==> src/rtl/ntt_pkg.sv <==
// ntt_pkg: shared types and constants for the NTT stage controller.
// Holds the FSM state enum, core geometry and the stage twiddle helper.
package ntt_pkg;

  typedef enum logic [1:0] {
    S_IDLE  = 2'd0,
    S_RUN   = 2'd1,
    S_DRAIN = 2'd2,
    S_DONE  = 2'd3
  } ntt_state_e;

  localparam int NUM_CORES   = 8;
  localparam int BF_PER_CORE = 16;
  localparam int LEN_FIRST   = 128;
  localparam int LEN_LAST    = 2;
  localparam int NUM_STAGES  = 7;

  // First twiddle index of a stage; inverse order walks it downward.
  function automatic logic [6:0] zeta_of(
    input logic [2:0] stage,
    input logic       inv
  );
    zeta_of = inv ? (7'd64 >> stage) : (7'd1 << stage);
  endfunction

endpackage

==> src/rtl/ntt_stage_ctrl_if.sv <==
// ntt_stage_ctrl_if: control/issue bundle between sequencer and NTT cores.
// Optional inverse request exists only with NTT_CTRL_INTT_EN defined.
interface ntt_stage_ctrl_if #(
  parameter int LEN_WIDTH = 8
);

  logic                 start;
  logic                 stall;
`ifdef NTT_CTRL_INTT_EN
  logic                 inverse;
`endif
  logic                 busy;
  logic                 done;
  logic [LEN_WIDTH-1:0] len;
  logic                 rd_valid;
  logic [3:0]           rd_idx;
  logic [6:0]           zeta_base;
  logic                 wr_valid;
  logic [3:0]           wr_idx;
  logic [LEN_WIDTH-1:0] wr_len;

  modport master (
`ifdef NTT_CTRL_INTT_EN
    output inverse,
`endif
    output start,
    output stall,
    input  busy,
    input  done,
    input  len,
    input  rd_valid,
    input  rd_idx,
    input  zeta_base,
    input  wr_valid,
    input  wr_idx,
    input  wr_len
  );

  modport slave (
`ifdef NTT_CTRL_INTT_EN
    input  inverse,
`endif
    input  start,
    input  stall,
    output busy,
    output done,
    output len,
    output rd_valid,
    output rd_idx,
    output zeta_base,
    output wr_valid,
    output wr_idx,
    output wr_len
  );

endinterface

==> src/rtl/ntt_delay_line.sv <==
// ntt_delay_line: stall-aware shift register of DEPTH stages.
// Output equals the input DEPTH unstalled cycles earlier.
module ntt_delay_line #(
  parameter int DEPTH = 4,
  parameter int WIDTH = 8
) (
  input  logic             clk,
  input  logic             rst_n,
  input  logic             stall_i,
  input  logic [WIDTH-1:0] d_i,
  output logic [WIDTH-1:0] q_o
);

  logic [WIDTH-1:0] pipe_q [DEPTH];

  // Shift one stage per unstalled cycle; clear everything on reset.
  always_ff @(posedge clk or negedge rst_n) begin
    if (!rst_n) begin
      for (int i = 0; i < DEPTH; i++) begin
        pipe_q[i] <= '0;
      end
    end else if (!stall_i) begin
      pipe_q[0] <= d_i;
      for (int i = 1; i < DEPTH; i++) begin
        pipe_q[i] <= pipe_q[i-1];
      end
    end
  end

  assign q_o = pipe_q[DEPTH-1];

endmodule

==> src/rtl/ntt_stage_ctrl.sv <==
// ntt_stage_ctrl: sequences the 7 NTT butterfly stages across 8 cores.
// Optional feature macro: NTT_CTRL_INTT_EN adds the inverse stage order.
module ntt_stage_ctrl
  import ntt_pkg::*;
#(
  parameter int BF_LATENCY = 4,
  parameter int LEN_WIDTH  = 8
) (
  input logic              clk,
  input logic              rst_n,
  ntt_stage_ctrl_if.slave  bus
);

  localparam int DW = 5 + LEN_WIDTH;
  localparam logic [LEN_WIDTH-1:0] LEN_F = LEN_WIDTH'(LEN_FIRST);
  localparam logic [LEN_WIDTH-1:0] LEN_L = LEN_WIDTH'(LEN_LAST);
  localparam logic [3:0] IDX_END  = 4'(BF_PER_CORE - 1);
  localparam logic [3:0] DRN_END  = 4'(BF_LATENCY - 1);

  ntt_state_e           state_q, state_d;
  logic [LEN_WIDTH-1:0] len_q, len_d;
  logic [3:0]           idx_q, idx_d;
  logic [2:0]           stage_q, stage_d;
  logic [3:0]           dcnt_q, dcnt_d;

  logic inv_s;
  logic inv_start;
  logic accept;
  logic drain_end;
  logic last_stage;

  logic                 busy_w;
  logic                 done_w;
  logic                 rd_valid_w;
  logic [3:0]           rd_idx_w;
  logic [6:0]           zeta_w;
  logic [DW-1:0]        dl_in;
  logic [DW-1:0]        dl_out;

  assign accept     = !bus.stall && bus.start && (state_q == S_IDLE);
  assign drain_end  = (dcnt_q == DRN_END);
  assign last_stage = inv_s ? (len_q == LEN_F) : (len_q == LEN_L);

`ifdef NTT_CTRL_INTT_EN
  logic inv_q;

  // Latch the transform direction together with an accepted start.
  always_ff @(posedge clk or negedge rst_n) begin
    if (!rst_n) begin
      inv_q <= 1'b0;
    end else if (accept) begin
      inv_q <= bus.inverse;
    end
  end

  assign inv_s     = inv_q;
  assign inv_start = bus.inverse;
`else
  assign inv_s     = 1'b0;
  assign inv_start = 1'b0;
`endif

  // State and counter registers; stall freezes all of them.
  always_ff @(posedge clk or negedge rst_n) begin
    if (!rst_n) begin
      state_q <= S_IDLE;
      len_q   <= '0;
      idx_q   <= '0;
      stage_q <= '0;
      dcnt_q  <= '0;
    end else if (!bus.stall) begin
      state_q <= state_d;
      len_q   <= len_d;
      idx_q   <= idx_d;
      stage_q <= stage_d;
      dcnt_q  <= dcnt_d;
    end
  end

  // Next state and counter values for one unstalled cycle.
  always_comb begin
    state_d = state_q;
    len_d   = len_q;
    idx_d   = idx_q;
    stage_d = stage_q;
    dcnt_d  = dcnt_q;
    unique case (state_q)
      S_IDLE: begin
        if (accept) begin
          state_d = S_RUN;
          len_d   = inv_start ? LEN_L : LEN_F;
          idx_d   = '0;
          stage_d = '0;
          dcnt_d  = '0;
        end
      end
      S_RUN: begin
        idx_d  = idx_q + 4'd1;
        dcnt_d = '0;
        if (idx_q == IDX_END) begin
          state_d = S_DRAIN;
          idx_d   = '0;
        end
      end
      S_DRAIN: begin
        dcnt_d = dcnt_q + 4'd1;
        if (drain_end) begin
          dcnt_d = '0;
          if (last_stage) begin
            state_d = S_DONE;
          end else begin
            state_d = S_RUN;
            len_d   = inv_s ? (len_q << 1) : (len_q >> 1);
            stage_d = stage_q + 3'd1;
            idx_d   = '0;
          end
        end
      end
      S_DONE: begin
        state_d = S_IDLE;
        len_d   = '0;
        stage_d = '0;
        idx_d   = '0;
      end
      default: begin
        state_d = S_IDLE;
        len_d   = '0;
      end
    endcase
  end

  // Moore outputs decoded from the current state.
  always_comb begin
    busy_w     = 1'b0;
    done_w     = 1'b0;
    rd_valid_w = 1'b0;
    rd_idx_w   = '0;
    zeta_w     = '0;
    unique case (1'b1)
      (state_q == S_RUN): begin
        busy_w     = 1'b1;
        rd_valid_w = 1'b1;
        rd_idx_w   = idx_q;
        zeta_w     = zeta_of(stage_q, inv_s);
      end
      (state_q == S_DRAIN): begin
        busy_w = 1'b1;
        zeta_w = zeta_of(stage_q, inv_s);
      end
      (state_q == S_DONE): begin
        busy_w = 1'b1;
        done_w = 1'b1;
      end
      default: begin
        busy_w = 1'b0;
      end
    endcase
  end

  assign dl_in = {rd_valid_w, rd_idx_w, len_q};

  ntt_delay_line #(
    .DEPTH (BF_LATENCY),
    .WIDTH (DW)
  ) u_wr_dly (
    .clk     (clk),
    .rst_n   (rst_n),
    .stall_i (bus.stall),
    .d_i     (dl_in),
    .q_o     (dl_out)
  );

  assign bus.busy      = busy_w;
  assign bus.done      = done_w;
  assign bus.len       = len_q;
  assign bus.rd_valid  = rd_valid_w;
  assign bus.rd_idx    = rd_idx_w;
  assign bus.zeta_base = zeta_w;
  assign bus.wr_valid  = dl_out[DW-1];
  assign bus.wr_idx    = dl_out[DW-2 -: 4];
  assign bus.wr_len    = dl_out[LEN_WIDTH-1:0];

endmodule

==> src/flat_wrapper.sv <==
// flat-port wrapper written by rule: the top's interface ports become plain ports
module ntt_stage_ctrl_flat import ntt_pkg::*;
#(
  parameter int BF_LATENCY = 4,
  parameter int LEN_WIDTH  = 8
)
  (clk, rst_n, bus_start, bus_stall, bus_busy, bus_done, bus_len, bus_rd_valid, bus_rd_idx, bus_zeta_base, bus_wr_valid, bus_wr_idx, bus_wr_len);
  ntt_stage_ctrl_if #(.LEN_WIDTH(LEN_WIDTH)) bus_i ();
  input logic clk;
  input logic rst_n;
  input wire logic [$bits(bus_i.start)-1:0] bus_start;
  input wire logic [$bits(bus_i.stall)-1:0] bus_stall;
  output wire logic [$bits(bus_i.busy)-1:0] bus_busy;
  output wire logic [$bits(bus_i.done)-1:0] bus_done;
  output wire logic [$bits(bus_i.len)-1:0] bus_len;
  output wire logic [$bits(bus_i.rd_valid)-1:0] bus_rd_valid;
  output wire logic [$bits(bus_i.rd_idx)-1:0] bus_rd_idx;
  output wire logic [$bits(bus_i.zeta_base)-1:0] bus_zeta_base;
  output wire logic [$bits(bus_i.wr_valid)-1:0] bus_wr_valid;
  output wire logic [$bits(bus_i.wr_idx)-1:0] bus_wr_idx;
  output wire logic [$bits(bus_i.wr_len)-1:0] bus_wr_len;
  assign bus_i.start = bus_start;
  assign bus_i.stall = bus_stall;
  assign bus_busy = bus_i.busy;
  assign bus_done = bus_i.done;
  assign bus_len = bus_i.len;
  assign bus_rd_valid = bus_i.rd_valid;
  assign bus_rd_idx = bus_i.rd_idx;
  assign bus_zeta_base = bus_i.zeta_base;
  assign bus_wr_valid = bus_i.wr_valid;
  assign bus_wr_idx = bus_i.wr_idx;
  assign bus_wr_len = bus_i.wr_len;
  ntt_stage_ctrl #(.BF_LATENCY(BF_LATENCY), .LEN_WIDTH(LEN_WIDTH)) u_core (.clk(clk), .rst_n(rst_n), .bus(bus_i));
endmodule
==> config.mk <==
export PLATFORM = ihp-sg13g2
export DESIGN_NAME = ntt_stage_ctrl_flat
export DESIGN_NICKNAME = d
export VERILOG_FILES = /design/src/rtl/ntt_pkg.sv /design/src/rtl/ntt_stage_ctrl_if.sv /design/src/rtl/ntt_delay_line.sv /design/src/rtl/ntt_stage_ctrl.sv /design/src/flat_wrapper.sv
export SDC_FILE = /design/constraint.sdc
export NUM_CORES = 1
export LEC_CHECK = 0
export BUFFER_PORTS_ARGS = -buffer_cell sg13g2_buf_4
export CORE_MARGIN = 20
export CORE_UTILIZATION = 57
export DETAILED_ROUTE_END_ITERATION = 7
export PLACE_DENSITY = 0.88
export SYNTH_ARGS = -nofsm -noshare
export SYNTH_HDL_FRONTEND = slang
export SYNTH_SLANG_ARGS = --single-unit
export TNS_END_PERCENT = 5
==> constraint.sdc <==
create_clock -name clk -period 1.4 [get_ports clk]
set_input_delay 0.14 -clock clk [delete_from_list [all_inputs] [get_ports clk]]
set_output_delay 0.14 -clock clk [all_outputs]
set_load 0.03 [all_outputs]
==> ihp-sg13g2_excerpts/config.mk <==
# Some lines of ihp-sg13g2/config.mk
# The design's config.mk overrides what is set with ?=.
export DONT_USE_CELLS += \
sg13g2_lgcp_1 \
sg13g2_sighold \
sg13g2_slgcp_1 \
sg13g2_dfrbp_2
export CORE_MARGIN ?= 17.5
export PLACE_DENSITY ?= 0.65
export MIN_ROUTING_LAYER    ?= Metal2
export MAX_ROUTING_LAYER    ?= Metal5
==> ihp-sg13g2_excerpts/tech.lef <==
# Some lines of ihp-sg13g2/lef/sg13g2_tech.lef
LAYER Metal2
  TYPE ROUTING ;
  DIRECTION VERTICAL ;
  PITCH 0.48 ;
  WIDTH 0.20 ;
END Metal2
LAYER Metal3
  TYPE ROUTING ;
  DIRECTION HORIZONTAL ;
  PITCH 0.42 ;
  WIDTH 0.20 ;
END Metal3
LAYER Metal4
  TYPE ROUTING ;
  DIRECTION VERTICAL ;
  PITCH 0.48 ;
  WIDTH 0.20 ;
END Metal4
LAYER Metal5
  TYPE ROUTING ;
  DIRECTION HORIZONTAL ;
  PITCH 0.42 ;
  WIDTH 0.20 ;
END Metal5
# Some lines of ihp-sg13g2/lef/sg13g2_stdcell.lef
SITE CoreSite
  CLASS CORE ;
  SIZE 0.48 BY 3.78 ;
END CoreSite
==> ihp-sg13g2_excerpts/setRC.tcl <==
# Some lines of ihp-sg13g2/setRC.tcl
# kohm/um and pF/um, for estimates until the routed wires are extracted.
set_layer_rc -layer Metal2 -resistance 2.53519E-03 -capacitance 1.69121E-04
set_layer_rc -layer Metal3 -resistance 1.54329E-03 -capacitance 1.82832E-04
set_layer_rc -layer Metal4 -resistance 6.31424E-04 -capacitance 1.66454E-04
set_layer_rc -layer Metal5 -resistance 6.84051E-04 -capacitance 8.57431E-05
set_wire_rc -signal -resistance 2.07259E-03 -capacitance 1.73072E-04
set_wire_rc -clock -resistance 2.48603E-03 -capacitance 1.44812E-04
==> ihp-sg13g2_excerpts/cells.lib <==
/* Parts of the Liberty data used for synthesis and timing (excerpt, values as in the source). It
   holds, for a selection of cell families, the type with the most instances after synthesis (run
   1). Some cells of the worst setup path after layout (run 1) are included. Some of that path's
   arcs have their delay table, with only the index points near the path's slews and loads.
   Everything else is left out. */
/* ihp-sg13g2/lib/sg13g2_stdcell_typ_1p20V_25C.lib */
library (sg13g2_stdcell_typ_1p20V_25C) {
  delay_model : table_lookup;
  capacitive_load_unit (1,pf);
  leakage_power_unit : "1pW";
  time_unit : "1ns";
  voltage_unit : "1V";
  input_threshold_pct_fall : 50;
  input_threshold_pct_rise : 50;
  nom_temperature : 25;
  nom_voltage : 1.2;
  output_threshold_pct_fall : 50;
  output_threshold_pct_rise : 50;
  slew_lower_threshold_pct_fall : 20;
  slew_lower_threshold_pct_rise : 20;
  slew_upper_threshold_pct_fall : 80;
  slew_upper_threshold_pct_rise : 80;
  operating_conditions (sg13g2_stdcell_typ_1p20V_25C) {
    process : 1;
    temperature : 25;
    voltage : 1.2;
  }
  lu_table_template (TIMING_DELAY_7x7ds1) {
    variable_1 : input_net_transition;
    variable_2 : total_output_net_capacitance;
  }
  cell (sg13g2_buf_1) {
    area : 7.2576;
    pin (X) {
      direction : "output";
      function : "A";
      timing () {
        related_pin : "A";
        timing_sense : positive_unate;
        timing_type : combinational;
        cell_fall (TIMING_DELAY_7x7ds1) {
          index_1 ("0.0186, 0.0966");
          index_2 ("0.001, 0.0234");
          values ( \
            "0.0526983, 0.107891", \
            "0.0854813, 0.142136" \
          );
        }
      }
    }
    pin (A) {
      direction : "input";
      capacitance : 0.00226339;
      rise_capacitance : 0.00229273;
      fall_capacitance : 0.00223405;
    }
  }
  cell (sg13g2_buf_4) {
    area : 14.5152;
    pin (X) {
      direction : "output";
      function : "A";
      timing () {
        related_pin : "A";
        timing_sense : positive_unate;
        timing_type : combinational;
        cell_rise (TIMING_DELAY_7x7ds1) {
          index_1 ("0.0966, 0.174, 0.3294");
          index_2 ("0.001, 0.0936");
          values ( \
            "0.112562, 0.189354", \
            "0.142069, 0.221334", \
            "0.186016, 0.270647" \
          );
        }
      }
    }
    pin (A) {
      direction : "input";
      capacitance : 0.00370215;
      rise_capacitance : 0.0038592;
      fall_capacitance : 0.00354511;
    }
  }
  cell (sg13g2_buf_8) {
    area : 23.5872;
    pin (X) {
      direction : "output";
      function : "A";
      timing () {
        related_pin : "A";
        timing_sense : positive_unate;
        timing_type : combinational;
        cell_fall (TIMING_DELAY_7x7ds1) {
          index_1 ("0.0186, 0.0966");
          index_2 ("0.001, 0.1872, 0.312");
          values ( \
            "0.0630408, 0.128584, 0.164302", \
            "0.100198, 0.166951, 0.202729" \
          );
        }
      }
    }
    pin (A) {
      direction : "input";
      capacitance : 0.00856578;
      rise_capacitance : 0.00870885;
      fall_capacitance : 0.00842272;
    }
  }
  cell (sg13g2_dfrbpq_1) {
    area : 48.9888;
    cell_leakage_power : 510.516;
    pin (Q) {
      direction : "output";
      function : "IQ";
    }
    pin (CLK) {
      direction : "input";
      capacitance : 0.00276968;
      rise_capacitance : 0.00296935;
      fall_capacitance : 0.00253673;
    }
    pin (D) {
      direction : "input";
      capacitance : 0.00141962;
      rise_capacitance : 0.00140953;
      fall_capacitance : 0.00142972;
    }
    pin (RESET_B) {
      direction : "input";
      capacitance : 0.00508666;
      rise_capacitance : 0.00509659;
      fall_capacitance : 0.00507838;
    }
    ff (IQ,IQN) {
      clear : "RESET_B'";
      clocked_on : "CLK";
      next_state : "D";
    }
  }
  cell (sg13g2_dfrbpq_2) {
    area : 50.8032;
    pin (Q) {
      direction : "output";
      function : "IQ";
      timing () {
        related_pin : "CLK";
        timing_sense : non_unate;
        timing_type : rising_edge;
        cell_fall (TIMING_DELAY_7x7ds1) {
          index_1 ("0.0186, 0.0966, 0.174");
          index_2 ("0.001, 0.0468, 0.078");
          values ( \
            "0.166796, 0.229169, 0.264228", \
            "0.204373, 0.266674, 0.301771", \
            "0.229688, 0.291984, 0.327085" \
          );
        }
      }
    }
    pin (CLK) {
      direction : "input";
      capacitance : 0.00277906;
      rise_capacitance : 0.00297907;
      fall_capacitance : 0.00254571;
    }
    pin (D) {
      direction : "input";
      capacitance : 0.00142328;
      rise_capacitance : 0.00141333;
      fall_capacitance : 0.00143324;
    }
    pin (RESET_B) {
      direction : "input";
      capacitance : 0.00513072;
      rise_capacitance : 0.00514108;
      fall_capacitance : 0.00512209;
    }
    ff (IQ,IQN) {
      clear : "RESET_B'";
      clocked_on : "CLK";
      next_state : "D";
    }
  }
  cell (sg13g2_inv_1) {
    area : 5.4432;
    cell_leakage_power : 63.0032;
    pin (Y) {
      direction : "output";
      function : "!(A)";
    }
    pin (A) {
      direction : "input";
      capacitance : 0.00286745;
      rise_capacitance : 0.0029192;
      fall_capacitance : 0.00281571;
    }
  }
  cell (sg13g2_mux2_1) {
    area : 18.144;
    cell_leakage_power : 246.339;
    pin (X) {
      direction : "output";
      function : "(!S*A0)+(S*A1)";
    }
    pin (A0) {
      direction : "input";
      capacitance : 0.00278055;
      rise_capacitance : 0.00282301;
      fall_capacitance : 0.00273808;
    }
    pin (A1) {
      direction : "input";
      capacitance : 0.00288461;
      rise_capacitance : 0.0029269;
      fall_capacitance : 0.00284232;
    }
    pin (S) {
      direction : "input";
      capacitance : 0.00505031;
      rise_capacitance : 0.00509659;
      fall_capacitance : 0.00500403;
    }
  }
  cell (sg13g2_nand2b_2) {
    area : 14.5152;
    pin (Y) {
      direction : "output";
      function : "!(!A_N*B)";
      timing () {
        related_pin : "A_N";
        timing_sense : positive_unate;
        timing_type : combinational;
        cell_fall (TIMING_DELAY_7x7ds1) {
          index_1 ("0.0186, 0.0966, 0.174");
          index_2 ("0.001, 0.0468, 0.078");
          values ( \
            "0.0842136, 0.188233, 0.254974", \
            "0.122387, 0.226631, 0.293458", \
            "0.148539, 0.254066, 0.320917" \
          );
        }
      }
    }
    pin (A_N) {
      direction : "input";
      capacitance : 0.00219968;
      rise_capacitance : 0.00223209;
      fall_capacitance : 0.00216728;
    }
    pin (B) {
      direction : "input";
      capacitance : 0.00561566;
      rise_capacitance : 0.00570838;
      fall_capacitance : 0.00552294;
    }
  }
  cell (sg13g2_nor2_1) {
    area : 7.2576;
    pin (Y) {
      direction : "output";
      function : "!(A+B)";
      timing () {
        related_pin : "B";
        timing_sense : negative_unate;
        timing_type : combinational;
        cell_rise (TIMING_DELAY_7x7ds1) {
          index_1 ("0.0186, 0.0966, 0.174");
          index_2 ("0.001, 0.0234");
          values ( \
            "0.0354437, 0.167884", \
            "0.0583183, 0.203188", \
            "0.0706742, 0.236449" \
          );
        }
      }
    }
    pin (A) {
      direction : "input";
      capacitance : 0.00304068;
      rise_capacitance : 0.00301218;
      fall_capacitance : 0.00306918;
    }
    pin (B) {
      direction : "input";
      capacitance : 0.00291906;
      rise_capacitance : 0.00299277;
      fall_capacitance : 0.00284534;
    }
  }
  cell (sg13g2_o21ai_1) {
    area : 9.072;
    cell_leakage_power : 126.64;
    pin (Y) {
      direction : "output";
      function : "!((A1+A2)*B1)";
    }
    pin (A1) {
      direction : "input";
      capacitance : 0.00337155;
      rise_capacitance : 0.00346418;
      fall_capacitance : 0.00327892;
    }
    pin (A2) {
      direction : "input";
      capacitance : 0.0033406;
      rise_capacitance : 0.00352754;
      fall_capacitance : 0.00315366;
    }
    pin (B1) {
      direction : "input";
      capacitance : 0.00320963;
      rise_capacitance : 0.00329962;
      fall_capacitance : 0.00311964;
    }
  }
}
# [The excerpt's cells in the synthesized netlist (run 1)]
[synth_cells_by_type] cell="dfrbpq_1" n=73 area_um2=3576.2
[synth_cells_by_type] cell="mux2_1" n=44 area_um2=798.3
[synth_cells_by_type] cell="o21ai_1" n=27 area_um2=244.9
[synth_cells_by_type] cell="inv_1" n=23 area_um2=125.2
[synth_cells_by_type] cell="buf_1" n=20 area_um2=145.2
[synth_cells_by_type] cell="nor2_1" n=15 area_um2=108.9
[synth_cells_by_type] cell="buf_8" n=1 area_um2=23.6
[synth_cells_by_type] cell="buf_4" n=1 area_um2=14.5
[synth_cells_by_type] cell="nand2b_2" n=1 area_um2=14.5
[synth_cells_by_type] cell="other types (21)" n=79 area_um2=816.2
[synth_cells_by_type] cell="all cells" n=284 area_um2=5867.5

# [Worst setup path after layout (run 1), arc by arc]
# Loads are pin plus wire capacitance. Wire resistance can move a delay away from a plain table lookup.
[layout_launch] path_type="flip-flop to output port" launch_clock_arrival_ns=0.3320
[layout_path_arcs] cell="dfrbpq_2" arc="CLK->Q" edge_in_out="rise->fall" input_wire_delay_ns=0.0000 input_transition_ns=0.0340 fanout=7 load_cap_pF=0.0346 cell_delay_ns=0.2198 out_arrival_ns=0.5518
[layout_path_arcs] cell="buf_8" arc="A->X" edge_in_out="fall->fall" input_wire_delay_ns=0.0003 input_transition_ns=0.0655 fanout=3 load_cap_pF=0.0093 cell_delay_ns=0.0883 out_arrival_ns=0.6404
[layout_path_arcs] cell="nand2b_2" arc="A_N->Y" edge_in_out="fall->fall" input_wire_delay_ns=0.0001 input_transition_ns=0.0208 fanout=2 load_cap_pF=0.0156 cell_delay_ns=0.1183 out_arrival_ns=0.7588
[layout_path_arcs] cell="buf_1" arc="A->X" edge_in_out="fall->fall" input_wire_delay_ns=0.0001 input_transition_ns=0.0612 fanout=1 load_cap_pF=0.0029 cell_delay_ns=0.0754 out_arrival_ns=0.8342
[layout_path_arcs] cell="buf_1" arc="A->X" edge_in_out="fall->fall" input_wire_delay_ns=0.0000 input_transition_ns=0.0208 fanout=5 load_cap_pF=0.0191 cell_delay_ns=0.0982 out_arrival_ns=0.9324
[layout_path_arcs] cell="nor2_1" arc="B->Y" edge_in_out="fall->rise" input_wire_delay_ns=0.0001 input_transition_ns=0.0671 fanout=2 load_cap_pF=0.0154 cell_delay_ns=0.1396 out_arrival_ns=1.0722
[layout_path_arcs] cell="buf_4" arc="A->X" edge_in_out="rise->rise" input_wire_delay_ns=0.0004 input_transition_ns=0.1454 fanout=1 load_cap_pF=0.0332 cell_delay_ns=0.1582 out_arrival_ns=1.2307
[layout_capture] t_arrival_ns=1.2312 required_time_ns=1.2600 setup_slack_ns=0.0288

==> out/summary.txt, run 1 <==
Startpoint types - flop
Reg2Reg Depth - 7
HP Class - input pin to asynchronous set/reset pin
First-pass GRT wire length - 14.4 mm
Initial antenna violation count - 0
Endpoint class of the critical path - primary output
Total die area - 0.0200 mm²
# diodes - 0
Routability cong. - 0.510
Reg clk slew, reported paths - 0.03 ns
Port buffer count - 38
Period minus WS final - 1.37 ns
Iteration-0 DRC count of the detailed router - 179
R2r setup slk - 0.28 ns
Max-fanout violation count - 1
Top cell by count, worst path - buf_1
Critical path depth - 6
Kind of cell adding the most delay to the critical path - buffers and inverters
Share of layout cells above drive strength 1 - 19.6%
Ys flop type - dfrbpq_1
Root Driver - buf_4
Final Hold Violating Endpoints - 0
Final period util - 97.9%
TritonCTS clock tree - done
Crit-path max cell delay - 0.22 ns
Largest net degree at the start of global routing - 17
Cts bufs inserted - 17
Final Non-Filler Cells - 368
RR Endpoint - u_core.idx_q[1]
Final Core Density - 70.7%
WP data required - 1.26 ns
Max Slew Vio Count - 0
Crit path kind - flop to primary output
Synthesis Warnings - 1
RSZ-0062 raised after global routing - true
CP Max Fanout - 7
Final nets - 367
I/O pin cnt - 39
Worst path slowest cell - dfrbpq_2
Most area-hungry cell type in the Yosys netlist - dfrbpq_1
H-tree levels - 4
Top cells by count, synth - 73 x dfrbpq_1, 44 x mux2_1, 27 x o21ai_1, 23 x inv_1, 20 x buf_1
Clock sink count - 73
Synth area leaders - dfrbpq_1 61%, mux2_1 14%, o21ai_1 4.2%, buf_1 2.5%, inv_1 2.1%
CP Cell Sequence - buf_8, nand2b_2, buf_1, buf_1, nor2_1, buf_4
Grt ovf - 0
Max VDD drop - 15.3 mV
Total nets after synthesis - 288
Register bit count reported by yosys - 73
Routed vias - 2,265
Max Root-Sink Buffers - 2
Total Power - 0.00677 W
Placed Instances - 331
Clock latency at the later pin of the worst-skew pair - 0.33 ns
Worst EP arrival - 1.23 ns
Most common cell in the synthesized netlist - dfrbpq_1
Hpwl dp - 7.01 mm
Vias in the first global route - 2,211
Sequential area share after synthesis - 60.9%
Total GRT Usage - 6.60%
Synth top area share - 60.9%
Status - finished with violations
Slew headroom - 90.4%
Number of max-cap violations - 0
Lkg Pwr - 238 nW
Mapped Area - 0.00587 mm²
Tap Count - 0
Buffers & Inverters on Critical Path - 4
Std-Cell Rows - 26
Power per Cell Area - 962 mW/mm²
CTS Hold Bufs - 0
Syn Area/Cell - 20.7 µm²
Final setup viols - 0
Synth-to-Final Area Change - 20.0%
Fmax - 729 MHz
Slew @ Worst Pin - 0.240 ns
Via density per instance - 6.15
Drt pass-1 iters - 4
DRT antenna net count - 0
Yosys cell types - 30
Die height - 141 µm
Routed len/inst - 25.6 µm
Initial Util - 59.0%
Area of the core - 0.00995 mm²
Hold WS - 0.107 ns
Reg2reg start - u_core.state_q[1]
Drt drc - 0
Die width - 141 µm
DRT Wirelength - 9.44 mm
Setup Skew - 0.00334 ns
Syn Inst Count - 284
Failing checks - max-fanout violations
layout make-up:
| class | count | area [µm²] |
|---|---|---|
| clock inverters | 7 | 38.1 |
| inverters | 24 | 136 |
| multi-input cells | 163 | 1980 |
| repair buffers | 84 | 911 |
| fillers | 414 | 2910 |
| clock buffers | 17 | 392 |
| flip-flops and latches | 73 | 3580 |
flip-flops by register name, indices dropped and copies added, names as in the netlist:
| name | cells |
|---|---|
| u_core.u_wr_dly.pipe_q | 39 |
| u_core.u_wr_dly.q_o | 13 |
| u_core.idx_q | 4 |
| u_core.state_q | 2 |
| u_core.stage_q | 3 |
| u_core.dcnt_q | 4 |
| u_core.bus.len | 8 |
what timing repair did:
action                     4_1_cts  5_1_grt
pin swaps                        0        2
resized for setup                9        4
setup buffers                    1       12
setup endpoints to repair        7        8
placed cells by master, fill, tap and decap left out, types with 3 or more instances in the layout:
cell type	Yosys	layout
a22oi_1	7	7
buf_4	1	40
inv_1	23	30
nor2_1	15	14
buf_1	20	43
buf_8	1	17
dfrbpq_1	73	71
nor3_1	9	9
a21oi_1	6	6
nor4_2	1	6
nand2_1	14	14
nand3_1	13	13
and2_1	3	3
mux2_1	44	44
o21ai_1	27	27
cells by family after synthesis:
| kind of cell | after synthesis | synth area share [%] |
|---|---|---|
| AO/OA/AOI/OAI | 43 | 7.08 |
| buffers and inverters | 48 | 6.31 |
| flip-flops | 73 | 60.9 |
| multiplexers | 44 | 13.6 |
| AND/OR/NAND/NOR | 76 | 12.1 |
worst reg2reg max path: stages (launching register included):
cell and delay (ns):
dfrbpq_2 0.22, buf_8 0.09, nand2b_2 0.12, buf_1 0.08
buf_1 0.10, nor2_1 0.19, a22oi_1 0.16, o21ai_1 0.06
power by group:
group	total, W	switching, W	internal (W)
clock	0.00141	0.000537	0.000875
combinational	0.00170	0.000924	0.000779
sequential	0.00366	0.000216	0.00344
total	0.00677	0.00168	0.00510
per-stage QoR:
stage | instance area (µm²) | TNS, ns | setup WS [ns]
finish | 7040 | 0 | 0.0288
CTS | 6930 | 0 | 0.0348
global placement | 6420 | 0 | 0.238
global route | 7040 | -0.0967 | -0.0381
detailed placement | 6420 | 0 | 0.193
floorplan | 5870 | 0 | 0.194
layer usage:
layer	global-route usage, %	vias to the layer above	wire length (µm)
Metal5	0	-	0
Metal4	0.142	0	272
Metal3	9.47	62	3740
Metal2	17.9	1004	5430
Metal1	-	1199	-
how the worst max path moves through the flow:
stage          slack [ns]               from          endpoint
2_1_floorplan        0.19  u_core.state_q[1]  bus_zeta_base[0]
3_3_place_gp         0.24  u_core.state_q[0]  bus_zeta_base[3]
3_5_place_dp         0.19  u_core.state_q[1]  bus_zeta_base[3]
4_1_cts              0.03  u_core.state_q[1]  bus_zeta_base[3]
5_1_grt             -0.04  u_core.state_q[1]  bus_zeta_base[3]
6_report             0.03  u_core.state_q[1]     bus_rd_idx[0]
Power figures use the tool's default switching activity.
==> run 2, diff against run 1 <==
--- a/config.mk
+++ b/config.mk
@@ -7,9 +7,9 @@
 export LEC_CHECK = 0
 export BUFFER_PORTS_ARGS = -buffer_cell sg13g2_buf_4
 export CORE_MARGIN = 20
-export CORE_UTILIZATION = 57
+export CORE_UTILIZATION = 47
 export DETAILED_ROUTE_END_ITERATION = 7
-export PLACE_DENSITY = 0.88
+export PLACE_DENSITY = 0.76
 export SYNTH_ARGS = -nofsm -noshare
 export SYNTH_HDL_FRONTEND = slang
 export SYNTH_SLANG_ARGS = --single-unit
==> run 2 against run 1 <==
  * Via count down 4.8%
  * Cell count down 4.9%
  * Sequential cell count unchanged
  * The run still ends with max-fanout violations unresolved
  * Highest routed layer unchanged
  * Critical path type unchanged
  * Largest cell class unchanged
  * Utilization down 13 points
==> out/summary.txt, run 2 (same netlist as run 1, synthesis figures left out) <==
Slew headroom - 85.0% (was 90.4%)
Max VDD drop - 8.41 mV (was 15.3 mV)
Initial antenna violation count - 0 (unchanged)
Period minus WS final - 1.34 ns (was 1.37 ns)
Startpoint types - flop (unchanged)
Seq. cell area - 0.00358 mm² (about the same)
Most flops, register - u_core.u_wr_dly.pipe_q (unchanged)
Max Root-Sink Buffers - 2 (unchanged)
Hpwl dp - 6.69 mm (was 7.01 mm)
Setup Skew - 0.00289 ns (was 0.00334 ns)
Final setup viols - 0 (unchanged)
DRT Wirelength - 8.63 mm (was 9.44 mm)
Reg2reg start - u_core.state_q[1] (unchanged)
CP Max Fanout - 8 (was 7)
Final Core Density - 58.0% (was 70.7%)
Total die area - 0.0230 mm² (was 0.0200 mm²)
Worst path slowest cell - dfrbpq_1 (was dfrbpq_2)
CTS Hold Bufs - 0 (unchanged)
Die height - 152 µm (was 141 µm)
Number of fill cells - 586 (was 414)
Buffers & Inverters on Critical Path - 2 (was 4)
Routability cong. - 0.516 (was 0.510)
First-pass GRT wire length - 14.0 mm (was 14.4 mm)
Max reg flops - 39 (unchanged)
Final Hold Violating Endpoints - 0 (unchanged)
Status - finished with violations (unchanged)
Drt pass-1 iters - 4 (unchanged)
Instance area at placement - 0.00638 mm² (was 0.00642 mm²)
Worst EP arrival - 1.20 ns (was 1.23 ns)
Routed len/inst - 24.7 µm (was 25.6 µm)
Vias in the first global route - 2,259 (was 2,211)
Max-fanout violation count - 1 (unchanged)
Crit path kind - flop to primary output (unchanged)
H-tree levels - 4 (unchanged)
Die width - 152 µm (was 141 µm)
Port buffer count - 38 (unchanged)
Kind of cell adding the most delay to the critical path - simple AND/OR/NAND/NOR gates (was buffers and inverters)
Power per Cell Area - 957 mW/mm² (was 962 mW/mm²)
Multi-input logic area - 0.00194 mm² (was 0.00198 mm²)
Iteration-0 DRC count of the detailed router - 140 (was 179)
Failing checks - max-fanout violations (unchanged)
Initial Util - 49.8% (was 59.0%)
Std-Cell Rows - 28 (was 26)
Lkg Pwr - 359 nW (was 238 nW)
CP Cell Sequence - nand2b_2, inv_4, nor2_1, nor4_1, buf_4 (was buf_8, nand2b_2, buf_1, buf_1, nor2_1, buf_4)
Routed vias - 2,156 (was 2,265)
Tap Count - 0 (unchanged)
I/O pin cnt - 39 (unchanged)
Total GRT Usage - 5.40% (was 6.60%)
Endpoint class of the critical path - primary output (unchanged)
Crit-path max cell delay - 0.24 ns (was 0.22 ns)
# diodes - 0 (unchanged)
Clock sink count - 73 (unchanged)
Final period util - 96.0% (was 97.9%)
CP Launch Point - u_core.state_q[1] (unchanged)
Root Driver - buf_4 (unchanged)
Post-route cell area - 0.00684 mm² (was 0.00704 mm²)
Share of layout cells above drive strength 1 - 18.6% (was 19.6%)
TritonCTS clock tree - done (unchanged)
Worst setup margin - 0.0564 ns (was 0.0288 ns)
Fmax - 744 MHz (was 729 MHz)
Grt ovf - 0 (unchanged)
Slew @ Worst Pin - 0.376 ns (was 0.240 ns)
DRT antenna net count - 0 (unchanged)
Setup Slack @ Placement - 0.234 ns (was 0.193 ns)
Number of max-cap violations - 0 (unchanged)
Via density per instance - 6.16 (was 6.15)
Most frequent cells in the layout - 72 x dfrbpq_1, 44 x mux2_1, 39 x buf_4 (was 71 x dfrbpq_1, 44 x mux2_1, 43 x buf_1)
WP data required - 1.26 ns (about the same)
Reg clk slew, reported paths - 0.03 ns (about the same)
Cts bufs inserted - 17 (unchanged)
Final nets - 349 (was 367)
Largest net degree at the start of global routing - 17 (unchanged)
Max Slew Vio Count - 0 (unchanged)
RSZ-0062 raised after global routing - true (unchanged)
Synth-to-Final Area Change - 16.5% (was 20.0%)
Drt drc - 0 (unchanged)
Commonest non-fill, non-tap cell in the layout - dfrbpq_1 (unchanged)
HP Class - input pin to asynchronous set/reset pin (unchanged)
Clock latency at the later pin of the worst-skew pair - 0.33 ns (about the same)
Area of the core - 0.0118 mm² (was 0.00995 mm²)
[run 2: per-layer routing]
| metal | vias up | track usage [%] | wire [µm] |
|---|---|---|---|
| Metal2 | 959 | 13.2 | 4540 |
| Metal1 | 1170 | - | - |
| Metal3 | 27 | 8.87 | 3960 |
| Metal5 | - | 0 | 0 |
| Metal4 | 0 | 0 | 130 |
[run 2: metrics by stage]
stage / std cells / total power, W / setup TNS, ns / hold WS [ns]
global route: 350 / 0.00681 / -0.160 / 0.00839
floorplan: 284 / 0.00465 / 0 / 0.237
detailed placement: 325 / 0.00515 / 0 / 0.281
finish: 350 / 0.00655 / 0 / 0.0205
CTS: 350 / 0.00659 / 0 / 0.0141
global placement: 325 / 0.00510 / 0 / 0.279
[run 2: final timing paths]
path                                              end  slack, ns  depth (start not counted)
max in group asynchronous           u_core.bus.len[3]       0.89                          3
max                                  bus_zeta_base[3]       0.06                          5
min                        u_core.u_wr_dly.pipe_q[38]       0.02                          1
min reg2reg                u_core.u_wr_dly.pipe_q[42]       0.29                          2
min in group clk                    u_core.state_q[0]       0.09                          3
max reg2reg                         u_core.bus.len[2]       0.24                          4
[run 2: area by class of cell]
| type | instances | area share, % |
|---|---|---|
| Sequential cell | 73 | 52.3 |
| Timing Repair Buffer | 66 | 11.1 |
| Clock inverter | 7 | 0.557 |
| Inverter | 24 | 1.99 |
| Clock buffer | 17 | 5.73 |
| Multi-Input combinational cell | 163 | 28.3 |
[run 2: power breakdown]
group          internal, W  switching [W]
Clock             0.000875       0.000533
Sequential         0.00344       0.000211
Combinational     0.000663       0.000822
[run 2: what timing repair did]
action                                 CTS  global route
setup buffers                            1             0
gates resized for setup                  2             2
endpoints found under the hold margin    0             0
setup endpoints to repair                6             5
==> run 3, diff against run 2 <==
==> constraint.sdc (replaced) <==
create_clock -name clk -period 1.4 [get_ports clk]
set_input_delay 0.28 -clock clk [delete_from_list [all_inputs] [get_ports clk]]
set_output_delay 0.28 -clock clk [all_outputs]
set_load 0.03 [all_outputs]
==> run 3 against run 2 <==
  * The flow still finishes with violations (max-fanout violations)
  * Register-to-register slack lost 0.04 ns
  * Count of clock-buffer cells in the layout is the same
  * Worst setup slack lost 0.050 ns
  * Clock power is essentially flat
  * Sequential cell count is the same
  * Utilization grew 1.3 points
  * Non-clock buffer count grew 11
  * Cell count grew 3.1%
  * Sequential share of layout area shrank 1.1 points
  * Power grew 2.3%
==> out/summary.txt, run 3 (same netlist as run 1, synthesis figures left out) <==
Status - finished with violations (unchanged)
Failing checks - max-fanout violations (unchanged)
Internal Power - 0.00504 W (was 0.00498 W)
R2r setup slk - 0.20 ns (was 0.24 ns)
Fmax - 718 MHz (was 744 MHz)
CP Max Fanout - 7 (was 8)
Setup Slack @ Placement - 0.132 ns (was 0.234 ns)
TritonCTS clock tree - done (unchanged)
# diodes - 0 (unchanged)
Std-Cell Rows - 28 (unchanged)
CTS Hold Bufs - 0 (unchanged)
Initial antenna violation count - 0 (unchanged)
Worst EP arrival - 1.11 ns (was 1.20 ns)
Grt ovf - 0 (unchanged)
Initial Util - 49.8% (unchanged)
Drt pass-1 iters - 4 (unchanged)
Part of the power in registers - 54.5% (was 55.8%)
Reg clk slew, reported paths - 0.03 ns (about the same)
Via density per instance - 6.19 (was 6.16)
HP Class - input pin to asynchronous set/reset pin (unchanged)
P_sw - 0.00166 W (was 0.00157 W)
Max Slew Vio Count - 0 (unchanged)
Routed len/inst - 25.2 µm (was 24.7 µm)
Sw frac - 24.7% (was 23.9%)
Commonest non-fill, non-tap cell in the layout - dfrbpq_1 (unchanged)
I/O pin cnt - 39 (unchanged)
Period minus WS final - 1.39 ns (was 1.34 ns)
Cts bufs inserted - 17 (unchanged)
H-tree levels - 4 (unchanged)
Total GRT Usage - 5.58% (was 5.40%)
Crit path kind - flop to primary output (unchanged)
Root Driver - buf_4 (unchanged)
Vias in the first global route - 2,261 (was 2,259)
Max-fanout violation count - 1 (unchanged)
Final nets - 360 (was 349)
Placed Instances - 327 (was 325)
Die height - 152 µm (unchanged)
Final Hold Violating Endpoints - 0 (unchanged)
Final Non-Filler Cells - 361 (was 350)
Clock share of power - 21.0% (was 21.5%)
RSZ-0062 raised after global routing - true (unchanged)
Worst setup margin - 0.00657 ns (was 0.0564 ns)
Iteration-0 DRC count of the detailed router - 94 (was 140)
WP data required - 1.12 ns (was 1.26 ns)
Tap Count - 0 (unchanged)
Endpoint class of the critical path - primary output (unchanged)
Total die area - 0.0230 mm² (unchanged)
Startpoint types - flop (unchanged)
Max VDD drop - 6.44 mV (was 8.41 mV)
Number of fill cells - 578 (was 586)
Setup Skew - 0.00497 ns (was 0.00289 ns)
Drt drc - 0 (unchanged)
Power per Cell Area - 958 mW/mm² (was 957 mW/mm²)
Slew headroom - 83.4% (was 85.0%)
Most flops, register - u_core.u_wr_dly.pipe_q (unchanged)
Max Root-Sink Buffers - 2 (unchanged)
Largest net degree at the start of global routing - 17 (unchanged)
Slew @ Worst Pin - 0.415 ns (was 0.376 ns)
Lkg Pwr - 351 nW (was 359 nW)
Clock sink count - 73 (unchanged)
Routability cong. - 0.522 (was 0.516)
Routed vias - 2,235 (was 2,156)
Hpwl dp - 6.85 mm (was 6.69 mm)
Reg2Reg Depth - 5 (was 4)
Die width - 152 µm (unchanged)
First-pass GRT wire length - 14.6 mm (was 14.0 mm)
Port buffer count - 38 (unchanged)
DRT Wirelength - 9.09 mm (was 8.63 mm)
Share of layout cells above drive strength 1 - 21.3% (was 18.6%)
Gate power share - 24.5% (was 22.7%)
Final period util - 99.5% (was 96.0%)
Clock latency at the later pin of the worst-skew pair - 0.33 ns (about the same)
Final Core Density - 59.3% (was 58.0%)
Area of the core - 0.0118 mm² (unchanged)
Most frequent cells in the layout - 71 x dfrbpq_1, 44 x mux2_1, 40 x buf_4 (was 72 x dfrbpq_1, 44 x mux2_1, 39 x buf_4)
Synth-to-Final Area Change - 19.1% (was 16.5%)
Final setup viols - 0 (unchanged)
DRT antenna net count - 0 (unchanged)
Number of max-cap violations - 0 (unchanged)
Max reg flops - 39 (unchanged)
run 3: changes by cell type in the layout (fill, tap and decap cells not counted), moves of 4 or more:
cell and delta:
nor2_2 +4, nor4_2 +4, buf_1 +9, nor2_1 -4, nor4_1 -4
run 3: power groups by stage:
stage / clock network (W) / logic [W] / registers (W)
final: 0.00140 / 0.00164 / 0.00365
after floorplan: 0 / 0.00103 / 0.00362
after global placement: 0 / 0.00146 / 0.00366
after detailed placement: 0 / 0.00151 / 0.00367
after global routing: 0.00151 / 0.00176 / 0.00369
after CTS: 0.00145 / 0.00157 / 0.00366
run 3: final timing paths:
check / startpoint / to
max in group asynchronous: rst_n / u_core.u_wr_dly.q_o[12]
worst max-delay path: u_core.state_q[1] / bus_rd_idx[3]
worst max register to register: u_core.state_q[1] / u_core.bus.len[6]
min in group clk: bus_stall / u_core.u_wr_dly.pipe_q[50]
worst min register to register: u_core.u_wr_dly.pipe_q[40] / u_core.u_wr_dly.pipe_q[40]
worst min-delay path: rst_n / u_core.dcnt_q[0]
run 3: metrics by stage:
stage	setup TNS, ns	power (W)	hold slack (ns)	cell area, µm²
finish	0	0.00670	0.148	6990
CTS	-0.0128	0.00667	0.134	6910
global route	-0.391	0.00697	0.121	6990
detailed placement	0	0.00518	0.284	6400
global placement	0	0.00512	0.279	6400
floorplan	0	0.00465	0.268	5870
run 3: repair_timing:
action                                  4_1_cts  5_1_grt
setup buffers                                 1        9
pin swaps                                     0        2
resized for setup                            10        4
endpoints found under the setup margin        8       11
run 3: layout make-up:
type / instances / area, µm² / area share, %
clock buffers: 17 / 392 / 5.61
clock inverters: 7 / 38.1 / 0.545
inverters: 24 / 138 / 1.97
multi-input cells: 163 / 1990 / 28.5
flip-flops and latches: 73 / 3580 / 51.2
repair buffers: 77 / 847 / 12.1
run 3: metal layers:
layer / wire length [µm] / track usage (%) / vias to the layer above
Metal1: - / - / 1190
Metal4: 250 / 0.0987 / 0
Metal5: 0 / 0 / -
Metal2: 5050 / 14.6 / 989
Metal3: 3800 / 8.39 / 56
run 3: critical path: stages (launching register included):
cell      delay, ns
dfrbpq_2       0.21
buf_1          0.13
nand3b_1       0.21
inv_1          0.10
buf_4          0.13
